### config.mk
export PLATFORM = asap7
export DESIGN_NAME = ls_mem_access_flat
export DESIGN_NICKNAME = d
export VERILOG_FILES = /design/src/rtl/ls_mem_access_pkg.sv /design/src/rtl/ls_mem_access_if.sv /design/src/rtl/ls_mem_access_lane_align.sv /design/src/rtl/ls_mem_access.sv /design/src/flat_wrapper.sv
export SDC_FILE = /design/constraint.sdc
export NUM_CORES = 1
export LEC_CHECK = 0
export BUFFER_PORTS_ARGS = -buffer_cell BUFx2_ASAP7_75t_R
export CELL_PAD_IN_SITES_DETAIL_PLACEMENT = 1
export CELL_PAD_IN_SITES_GLOBAL_PLACEMENT = 1
export CORE_MARGIN = 1
export CORE_UTILIZATION = 40
export CORNER = TC
export CTS_BUF_LIST = BUFx2_ASAP7_75t_R
export DETAILED_ROUTE_END_ITERATION = 10
export GPL_ROUTABILITY_DRIVEN = 0
export GPL_TIMING_DRIVEN = 0
export PLACE_DENSITY_LB_ADDON = 0.1
export SLEW_MARGIN = 0
export SYNTH_ARGS = -nofsm -noshare
export SYNTH_HDL_FRONTEND = slang
export SYNTH_SLANG_ARGS = --single-unit
### constraint.sdc
# times in ps, capacitances in fF
create_clock -name clk -period 305 [get_ports clk]
set_input_delay 30.5 -clock clk [delete_from_list [all_inputs] [get_ports clk]]
set_output_delay 30.5 -clock clk [all_outputs]
set_load 3 [all_outputs]
### src/rtl/ls_mem_access_pkg.sv
// Shared types and constants for the ls_mem_access load/store stage.
// Imported by the interface-level logic, the lane aligner and the top module.
package ls_pkg;

    typedef enum logic [1:0] {
        LS_BYTE = 2'd0,
        LS_HALF = 2'd1,
        LS_WORD = 2'd2,
        LS_RSVD = 2'd3
    } ls_size_e;

    typedef enum logic [1:0] {
        IDLE,
        ACCESS,
        RESP,
        ERR
    } ls_state_e;

    localparam int unsigned LS_TIMEOUT_DEFAULT = 16;

    // Reserved size or a halfword/word not aligned to its own width.
    function automatic logic ls_bad_access(input ls_size_e size, input logic [1:0] addr_lo);
        case (size)
            LS_BYTE: return 1'b0;
            LS_HALF: return addr_lo[0];
            LS_WORD: return (addr_lo != 2'b00);
            default: return 1'b1;
        endcase
    endfunction

endpackage

### src/rtl/ls_mem_access_if.sv
// Word-addressed memory port with req/ack handshake used by ls_mem_access.
// master = access stage, slave = memory.
interface ls_mem_access_if;

    logic        mem_req;
    logic        mem_we;
    logic [31:0] mem_addr;
    logic [3:0]  mem_be;
    logic [31:0] mem_wdata;
    logic [31:0] mem_rdata;
    logic        mem_ack;

    modport master (
        output mem_req,
        output mem_we,
        output mem_addr,
        output mem_be,
        output mem_wdata,
        input  mem_rdata,
        input  mem_ack
    );

    modport slave (
        input  mem_req,
        input  mem_we,
        input  mem_addr,
        input  mem_be,
        input  mem_wdata,
        output mem_rdata,
        output mem_ack
    );

endinterface

### src/rtl/ls_mem_access_lane_align.sv
// Combinational lane steering: byte enables, store-data replication and
// right-justified, zero-filled load extraction (little-endian).
module ls_lane_align
    import ls_pkg::*;
(
    input  ls_size_e    size,
    input  logic [1:0]  addr_lo,
    input  logic [31:0] wdata,
    input  logic [31:0] rdata,
    output logic [3:0]  be,
    output logic [31:0] wdata_lanes,
    output logic [31:0] rdata_aligned
);

    always_comb begin
        be            = '0;
        wdata_lanes   = '0;
        rdata_aligned = '0;
        case (size)
            LS_BYTE: begin
                be            = 4'b0001 << addr_lo;
                wdata_lanes   = {4{wdata[7:0]}};
                rdata_aligned = {24'b0, rdata[{addr_lo, 3'b000} +: 8]};
            end
            LS_HALF: begin
                be            = 4'b0011 << {addr_lo[1], 1'b0};
                wdata_lanes   = {2{wdata[15:0]}};
                rdata_aligned = {16'b0, rdata[{addr_lo[1], 4'b0000} +: 16]};
            end
            LS_WORD: begin
                be            = 4'b1111;
                wdata_lanes   = wdata;
                rdata_aligned = rdata;
            end
            default: begin
                be            = '0;
                wdata_lanes   = '0;
                rdata_aligned = '0;
            end
        endcase
    end

endmodule

### src/rtl/ls_mem_access.sv
// Load/store memory-access stage: latches one request, runs the req/ack handshake
// and lane-aligns data. Define LS_TIMEOUT_EN to abort accesses after TIMEOUT_CYCLES.
module ls_mem_access
    import ls_pkg::*;
#(
    parameter int unsigned TIMEOUT_CYCLES = LS_TIMEOUT_DEFAULT
) (
    input  logic               clk,
    input  logic               reset,
    input  logic               start,
    input  logic               is_load,
    input  logic [1:0]         size,
    input  logic [31:0]        addr,
    input  logic [31:0]        wdata,
    output logic               busy,
    output logic               done,
    output logic               err,
    output logic [31:0]        load_data,
    ls_mem_access_if.master    mem
);

    if (TIMEOUT_CYCLES == 0) begin : g_bad_cfg
        $error("ls_mem_access: TIMEOUT_CYCLES must be at least 1");
    end

    ls_state_e   state_q, state_d;
    logic        is_load_q, is_load_d;
    ls_size_e    size_q, size_d;
    logic [31:0] addr_q, addr_d;
    logic [31:0] wdata_q, wdata_d;
    logic [31:0] load_data_q, load_data_d;
    logic        busy_q, busy_d;
    logic        done_q, done_d;
    logic        err_q, err_d;
    logic        mem_req_q, mem_req_d;

    logic [3:0]  lane_be;
    logic [31:0] lane_wdata;
    logic [31:0] lane_rdata;
    logic        timeout;

    ls_lane_align u_lane_align (
        .size          (size_q),
        .addr_lo       (addr_q[1:0]),
        .wdata         (wdata_q),
        .rdata         (mem.mem_rdata),
        .be            (lane_be),
        .wdata_lanes   (lane_wdata),
        .rdata_aligned (lane_rdata)
    );

`ifdef LS_TIMEOUT_EN
    localparam int unsigned CNT_W = $clog2(TIMEOUT_CYCLES + 1);

    logic [CNT_W-1:0] cnt_q, cnt_d;

    // Counts un-acked ACCESS cycles; any other state (or an ack) restarts it at zero.
    always_comb begin
        cnt_d = '0;
        if (state_q == ACCESS && !mem.mem_ack) begin
            cnt_d = cnt_q + 1'b1;
        end
    end

    always_ff @(posedge clk) begin
        if (reset) begin
            cnt_q <= '0;
        end else begin
            cnt_q <= cnt_d;
        end
    end

    assign timeout = (cnt_q == CNT_W'(TIMEOUT_CYCLES - 1));
`else
    assign timeout = 1'b0;
`endif

    always_comb begin
        state_d     = state_q;
        is_load_d   = is_load_q;
        size_d      = size_q;
        addr_d      = addr_q;
        wdata_d     = wdata_q;
        load_data_d = load_data_q;

        case (state_q)
            IDLE: begin
                if (start) begin
                    is_load_d = is_load;
                    size_d    = ls_size_e'(size);
                    addr_d    = addr;
                    wdata_d   = wdata;
                    state_d   = ls_bad_access(ls_size_e'(size), addr[1:0]) ? ERR : ACCESS;
                end
            end
            ACCESS: begin
                // An ack on the same edge the count expires takes priority.
                if (mem.mem_ack) begin
                    if (is_load_q) begin
                        load_data_d = lane_rdata;
                    end
                    state_d = RESP;
                end else if (timeout) begin
                    state_d = ERR;
                end
            end
            RESP:    state_d = IDLE;
            ERR:     state_d = IDLE;
            default: state_d = IDLE;
        endcase

        busy_d    = (state_d != IDLE);
        done_d    = (state_d == RESP) || (state_d == ERR);
        err_d     = (state_d == ERR);
        mem_req_d = (state_d == ACCESS);
    end

    always_ff @(posedge clk) begin
        if (reset) begin
            state_q     <= IDLE;
            is_load_q   <= 1'b0;
            size_q      <= LS_BYTE;
            addr_q      <= '0;
            wdata_q     <= '0;
            load_data_q <= '0;
            busy_q      <= 1'b0;
            done_q      <= 1'b0;
            err_q       <= 1'b0;
            mem_req_q   <= 1'b0;
        end else begin
            state_q     <= state_d;
            is_load_q   <= is_load_d;
            size_q      <= size_d;
            addr_q      <= addr_d;
            wdata_q     <= wdata_d;
            load_data_q <= load_data_d;
            busy_q      <= busy_d;
            done_q      <= done_d;
            err_q       <= err_d;
            mem_req_q   <= mem_req_d;
        end
    end

    assign busy      = busy_q;
    assign done      = done_q;
    assign err       = err_q;
    assign load_data = load_data_q;

    // Bus fields are forced to zero outside a request so the port idles cleanly.
    assign mem.mem_req   = mem_req_q;
    assign mem.mem_we    = mem_req_q & ~is_load_q;
    assign mem.mem_addr  = mem_req_q ? {addr_q[31:2], 2'b00} : '0;
    assign mem.mem_be    = mem_req_q ? lane_be : '0;
    assign mem.mem_wdata = mem_req_q ? lane_wdata : '0;

endmodule

### src/flat_wrapper.sv
// flat-port wrapper written by rule: the top's interface ports become plain ports
module ls_mem_access_flat import ls_pkg::*;
#(
    parameter int unsigned TIMEOUT_CYCLES = LS_TIMEOUT_DEFAULT
)
  (clk, reset, start, is_load, size, addr, wdata, busy, done, err, load_data, mem_mem_req, mem_mem_we, mem_mem_addr, mem_mem_be, mem_mem_wdata, mem_mem_rdata, mem_mem_ack);
  ls_mem_access_if mem_i ();
  input  logic clk;
  input  logic reset;
  input  logic start;
  input  logic is_load;
  input  logic [1:0] size;
  input  logic [31:0] addr;
  input  logic [31:0] wdata;
  output logic busy;
  output logic done;
  output logic err;
  output logic [31:0] load_data;
  output wire logic [$bits(mem_i.mem_req)-1:0] mem_mem_req;
  output wire logic [$bits(mem_i.mem_we)-1:0] mem_mem_we;
  output wire logic [$bits(mem_i.mem_addr)-1:0] mem_mem_addr;
  output wire logic [$bits(mem_i.mem_be)-1:0] mem_mem_be;
  output wire logic [$bits(mem_i.mem_wdata)-1:0] mem_mem_wdata;
  input wire logic [$bits(mem_i.mem_rdata)-1:0] mem_mem_rdata;
  input wire logic [$bits(mem_i.mem_ack)-1:0] mem_mem_ack;
  assign mem_mem_req = mem_i.mem_req;
  assign mem_mem_we = mem_i.mem_we;
  assign mem_mem_addr = mem_i.mem_addr;
  assign mem_mem_be = mem_i.mem_be;
  assign mem_mem_wdata = mem_i.mem_wdata;
  assign mem_i.mem_rdata = mem_mem_rdata;
  assign mem_i.mem_ack = mem_mem_ack;
  ls_mem_access #(.TIMEOUT_CYCLES(TIMEOUT_CYCLES)) u_core (.clk(clk), .reset(reset), .start(start), .is_load(is_load), .size(size), .addr(addr), .wdata(wdata), .busy(busy), .done(done), .err(err), .load_data(load_data), .mem(mem_i));
endmodule
==> results by group, run 1 <==
Floorplan
  • Core footprint: 192.6 sq um
  • Die width: 16.05 um
  • Initial Util: 41.02%
  • DIE HEIGHT: 16.05 um
  • Io pins: 208
  • Die Footprint: 257.7 sq um
  • Rows: 51

Detailed routing
  • ANT nets after route: 0
  • DRC Markers: 0
  • TritonRoute pass-1 iters: 4
  • Via count: 7,650
  • Wl on M2: 994 um
  • DR iter-0 viols: 122
  • Vias/cell: 6.693
  • DR WL/cell: 2.354 um
  • M4 WL post-DR: 245 um
  • Drt total wl: 2691 um
  • M3 routed WL: 1335 um

Final layout
  • Fin cells: 1,143
  • Share of layout cells above drive strength 1: 64.94%
  • Final-stage net count: 1,139
  • Ant. Diodes: 0
  • Commonest non-fill, non-tap cell in the layout: BUFx2
  • FILL cells: 1,523
  • Most frequent cells in the layout: BUFx2, DFFHQNx1, OA21x2
  • Layout Area Growth over Synthesis: 46.35%

Place
  • # port buffers: 205
  • Placed Cells incl. Taps: 939
  • Post-DP HPWL: 1822 um

Setup path
  • Data arrival time of the worst path: 288 ps
  • Reg-to-reg slack, setup: 29 ps
  • CP endpoint kind: primary output
  • Req. time, crit path: 275 ps
  • Worst Path Max Fanout: 10
  • Kind of critical path: reg2out
  • Critical Path Start Type: register

STA
  • Final Skew: 7.069 ps
  • Max-slew violations: 0
  • Crit path time final: 318.4 ps
  • Fin. Hold Viols: 0
  • Final period util: 104.4%
  • Setup violators final: 30
  • Final worst slack: -13.45 ps
  • Worst Tran Pin Value: 78.51 ps
  • Final hold slack: 7.633 ps
  • RSZ-0062 raised after global routing: true
  • Max Clock Freq: 3140 MHz
  • Worst rel slew slack: 75.46%

Power and ir drop
  • Total leakage power: 115.7 nW
  • Pwr Density: 8434 nW/um^2
  • Maximum vdd drop: 2.594 mV

Clocking
  • CTS tree: done
  • CTS max path bufs: 2
  • # H-tree levels: 3
  • Inserted Clock Buffers: 9
  • Reg clk slew, reported paths: 50 ps
  • Worst-Skew Late Latency: 74 ps
  • Clock Tree Root: BUFx2
  • Clk sinks: 104

Outcome
  • Violated checks: negative setup slack
  • Status: finished with violations

Synth
  • Seq/Total Area, Yosys: 38.39%
  • Syn Std Cell Area: 78.99 sq um
  • Syn Area/Cell: 0.1252 sq um
  • Synth Register Bits: 104
  • Synth warn: 1
  • Synth Instances: 631
  • Post-synthesis cell type count: 24

GRT
  • Gr ovfl total: 0
  • Pin count of the biggest net entering global routing: 21
  • First-pass GRT wire length: 4004 um
  • Vias in the first global route: 7,713
  • Total track usage: 12.18%

Hold path
  • Min-delay worst type: in2reg

Flow run
  • Max_cap viols: 0
kinds of logic after synthesis:
family / Yosys count / synth area share, %
buf+inv: 107 / 8.619
compound gates: 223 / 31.08
simple gates: 196 / 21.85
flops: 104 / 38.39
other cells: 1 / 0.05537
final cells by class:
class / count / area (sq um) / area share [%]
well taps: 102 / 2.974 / 2.573
repair buffers: 395 / 30.36 / 26.26
clock buffers: 9 / 0.6561 / 0.5675
clock inverters: 7 / 0.5686 / 0.4919
flip-flops and latches: 104 / 30.33 / 26.23
tie cells: 2 / 0.08748 / 0.07567
inverters: 52 / 2.347 / 2.031
plain buffers: 52 / 5.497 / 4.755
multi-input cells: 420 / 42.79 / 37.02
worst paths after layout:
path | start | endpoint | cells after the start
min reg2reg | u_core.wdata_q[17] | u_core.wdata_q[17] | 2
min | addr[1] | u_core.addr_q[1] | 3
max reg2reg | u_core.size_q[1] | u_core.load_data[11] | 8
max | u_core.size_q[1] | mem_mem_wdata[24] | 6
metal layers:
layer,GRT usage [%],up-vias
M5,4.144,2
M3,26.11,473
M6,0,2
M4,4.431,125
M2,24.35,4097
M1,-,2951
M7,0,-
flip-flops by register name, indices dropped and copies added (netlist names):
signal	flops
u_core.mem.mem_req	1
u_core.state_q	2
u_core.load_data	32
u_core.addr_q	32
u_core.err	1
u_core.size_q	2
u_core.wdata_q	32
u_core.is_load_q	1
u_core.busy	1
critical path, cell delays in order (launching register included):
cell      delay (ps)
DFFHQNx1          70
BUFx3             32
BUFx4f            31
NOR2x1            23
OAI21x1           16
AOI21x1           12
BUFx2             26
synth_stat cells:
cell | instances | area (sq um)
AND2x2 | 29 | 2.537
AND3x1 | 22 | 1.925
AND4x2 | 3 | 0.3499
AO21x1 | 31 | 2.712
AO221x1 | 6 | 0.8748
AO221x2 | 2 | 0.3208
AOI21x1 | 20 | 2.333
BUFx2 | 43 | 3.135
BUFx3 | 7 | 0.6124
BUFx6f | 5 | 0.7290
DFFHQNx1 | 104 | 30.33
INVx1 | 50 | 2.187
INVx2 | 1 | 0.05832
INVx4 | 1 | 0.08748
NAND2x1 | 55 | 4.811
NOR2x1 | 64 | 5.599
OA211x2 | 68 | 7.932
OA21x2 | 72 | 7.348
OA22x2 | 8 | 1.166
OAI21x1 | 16 | 1.866
OR2x2 | 13 | 1.137
OR3x1 | 9 | 0.7873
OR4x2 | 1 | 0.1166
TIELOx1 | 1 | 0.04374
power breakdown:
group	total, W	internal (W)	switching (W)
clock network	0.000188	0.0000411	0.000147
logic	0.000321	0.000168	0.000154
registers	0.000466	0.000439	0.0000270
per-stage QoR:
step / worst slack (ps) / power [W] / area, sq um / setup TNS (ps) / utilization, %
global placement: 24.05 / 0.0007273 / 96.96 / 0 / 50.34
detailed placement: 22.86 / 0.0007314 / 96.96 / 0 / 50.34
floorplan: 68.21 / 0.0006645 / 79.04 / 0 / -
CTS: -18.32 / 0.0009527 / 112.0 / -574.2 / 58.13
global route: -29.35 / 0.001002 / 115.6 / -748.3 / 60.03
finish: -13.45 / 0.0009751 / 115.6 / -226.3 / 60.03
what timing repair did:
item                                    4_1_cts  5_1_grt
pin swaps                                     1        9
setup buffers                                 6        8
gates resized for setup                      60       36
endpoints found under the setup margin       60       60
hold buffers                                155       16
cloned                                        2        4
endpoints found under the hold margin        93       16
Note: power is estimated with default switching activity, not from simulation.
==> run 2: changes to the inputs <==
--- a/config.mk
+++ b/config.mk
@@ -6,7 +6,7 @@
 export NUM_CORES = 1
 export LEC_CHECK = 0
 export BUFFER_PORTS_ARGS = -buffer_cell BUFx2_ASAP7_75t_R
-export CELL_PAD_IN_SITES_DETAIL_PLACEMENT = 1
+export CELL_PAD_IN_SITES_DETAIL_PLACEMENT = 0
 export CELL_PAD_IN_SITES_GLOBAL_PLACEMENT = 1
 export CORE_MARGIN = 1
 export CORE_UTILIZATION = 40
==> results by group, run 2 (synthesis gave the netlist of run 1 again) <==
Setup path
  • Reg-to-reg startpoint: u_core.size_q[1]
  • Number of cells on the critical path: 6 (unchanged)
  • Worst Path Buf+Inv: 4 (+1)
  • Reg2Reg Depth: 8 (unchanged)
  • CP max-delay cell: DFFHQNx1
  • Critical Path Start Type: register
  • Crit-path most repeated cell: BUFx6f
  • Reg-to-reg slack, setup: 31 ps (+2 ps)
  • Kind of critical path: reg2out
  • Delay-heaviest family, CP: buffers and inverters
  • Worst setup path startpoint: u_core.size_q[1]
  • Worst path max stage delay: 70 ps (about the same)
  • Reg-to-reg endpoint: u_core.load_data[11]
  • Worst Path Max Fanout: 5 (-5)
  • Req. time, crit path: 275 ps (about the same)
  • CP cell instances: INVx3 -> BUFx6f -> AO21x2 -> BUFx6f -> AOI21x1 -> BUFx3
  • CP endpoint kind: primary output
  • Critical Path End: mem_mem_be[2]
  • Data arrival time of the worst path: 283 ps (-5 ps)

STA
  • Final period util: 102.6% (-1.8 points)
  • Final Skew: 7.061 ps (-0.007790 ps)
  • Max-slew violations: 0 (unchanged)
  • Max Clock Freq: 3194 MHz (+1.7%)
  • Fin. Hold Viols: 0 (unchanged)
  • Final setup TNS: -144.2 ps (+82.07 ps)
  • Setup violators final: 34 (+13%)
  • Worst rel slew slack: 74.58% (-0.88 points)
  • RSZ-0062 raised after global routing: true
  • Worst Tran Pin Value: 81.33 ps (+2.816 ps)
  • Final worst slack: -8.041 ps (+5.408 ps)
  • Crit path time final: 313.0 ps (-5.408 ps)

Floorplan
  • Initial Util: 41.02% (unchanged)
  • Rows: 51 (unchanged)
  • Io pins: 208 (unchanged)
  • Die width: 16.05 um (unchanged)
  • Die Footprint: 257.7 sq um (unchanged)
  • Core footprint: 192.6 sq um (unchanged)
  • DIE HEIGHT: 16.05 um (unchanged)

Outcome
  • Violated checks: negative setup slack
  • Status: finished with violations

Detailed routing
  • M4 WL post-DR: 230 um (-6.1%)
  • DR iter-0 viols: 133 (+9.0%)
  • M3 routed WL: 1145 um (-14%)
  • Via count: 7,468 (-2.4%)
  • Vias/cell: 6.528 (-2.5%)
  • DRC Markers: 0 (unchanged)
  • TritonRoute pass-1 iters: 4 (unchanged)
  • ANT nets after route: 0 (unchanged)
  • Wl on M2: 854 um (-14%)
  • DR WL/cell: 2.041 um (-13%)
  • Drt total wl: 2335 um (-13%)

Place
  • # port buffers: 205 (unchanged)
  • Post-placement setup slack: 21.97 ps (-0.8891 ps)
  • Post-DP HPWL: 1727 um (-5.2%)

Power and ir drop
  • Maximum vdd drop: 2.618 mV (+0.90%)
  • Pwr Density: 8399 nW/um^2 (-0.42%)
  • Total leakage power: 116.9 nW (+1.0%)

GRT
  • Vias in the first global route: 7,287 (-5.5%)
  • Pin count of the biggest net entering global routing: 20 (-4.8%)
  • First-pass GRT wire length: 3638 um (-9.1%)
  • Total track usage: 11.02% (-1.2 points)
  • Gr ovfl total: 0 (unchanged)

Clocking
  • # H-tree levels: 3 (unchanged)
  • CTS max path bufs: 2 (unchanged)
  • Reg clk slew, reported paths: 55 ps (+4 ps)
  • Worst-Skew Late Latency: 73 ps (about the same)
  • Inserted Clock Buffers: 9 (unchanged)
  • Clock Tree Root: BUFx2
  • Clk sinks: 104 (unchanged)
  • CTS tree: done

Final layout
  • FILL cells: 1,091 (-28%)
  • Final-stage net count: 1,140 (+0.088%)
  • Area of the multi-input gates: 42.94 sq um (+0.34%)
  • Ant. Diodes: 0 (unchanged)
  • FF+latch area: 30.33 sq um (unchanged)
  • Layout Area Growth over Synthesis: 47.34%
  • Util after Layout: 60.44% (+0.41 points)
  • Commonest non-fill, non-tap cell in the layout: BUFx2
  • Most frequent cells in the layout: BUFx2, DFFHQNx1, OA21x2
  • Share of layout cells above drive strength 1: 65.55% (+0.61 points)

Hold path
  • Min-delay worst type: in2reg
  • Cells on Worst Hold Path: 4 (+1)

Flow run
  • Max_cap viols: 0 (unchanged)
run 2: cell count changes in the layout (fill, tap and decap cells not counted), sizes merged:
cell     before  now
BUF         456  458
AND2         30   29
CKINVDC       0    1
INV          59   58
run 2: power by group:
| part | switching [W] | internal [W] | total, W |
|---|---|---|---|
| Combinational | 0.000149 | 0.000167 | 0.000316 |
| Clock | 0.000151 | 0.0000446 | 0.000196 |
| Sequential | 0.0000270 | 0.000439 | 0.000466 |
run 2: routing by layer:
layer | track usage, % | vias up | share of wire [%]
M1 | - | 2952 | -
M2 | 22.59 | 3930 | 37
M3 | 22.88 | 465 | 49
M4 | 4.264 | 121 | 9.9
M5 | 3.814 | 0 | 4.5
M6 | 0 | 0 | 0
M7 | 0 | - | 0
run 2: cell type report:
class / instances / share of cell area, %
Clock buffer: 9 / 0.5637
Tap cell: 102 / 2.555
Sequential cell: 104 / 26.06
Buffer: 52 / 4.647
Clock inverter: 7 / 0.7516
Timing Repair Buffer: 397 / 26.43
Inverter: 52 / 2.029
Multi-Input combinational cell: 419 / 36.89
Tie cell: 2 / 0.07516
run 2: worst reg2reg max path: cells and delay by family, from the launching register on:
kind | cells | stage delay (ps)
AO/OA/AOI/OAI | 2 | 51
buffers and inverters | 5 | 120
flip-flops | 1 | 69
AND/OR/NAND/NOR | 1 | 25
run 2: worst min path at each step:
| stage | startpoint | to | slack [ps] |
|---|---|---|---|
| after floorplan | reset | u_core.state_q[1] | 28 |
| after global placement | reset | u_core.state_q[1] | 48 |
| after detailed placement | reset | u_core.state_q[1] | 48 |
| after CTS | wdata[19] | u_core.wdata_q[19] | 0.06 |
| after global routing | mem_mem_rdata[31] | u_core.load_data[31] | 0.1 |
| final | mem_mem_rdata[31] | u_core.load_data[31] | 5 |
run 2: through the flow:
step,hold WS [ps],instance area [sq um],total power [W],std cells
after floorplan,27.88,79.04,0.0006645,632
after global placement,47.70,96.96,0.0007273,939
after detailed placement,48.49,96.96,0.0007295,939
after CTS,0.05646,114.0,0.0009693,1120
after global routing,0.1176,116.4,0.001007,1144
final,5.117,116.4,0.0009776,1144
run 2: timing repair:
action	CTS	global route
pin swaps	17	9
gates resized for setup	105	14
endpoints found under the hold margin	89	21
hold buffers	154	21
setup endpoints to repair	60	60
setup buffers	12	3
gates cloned	1	1
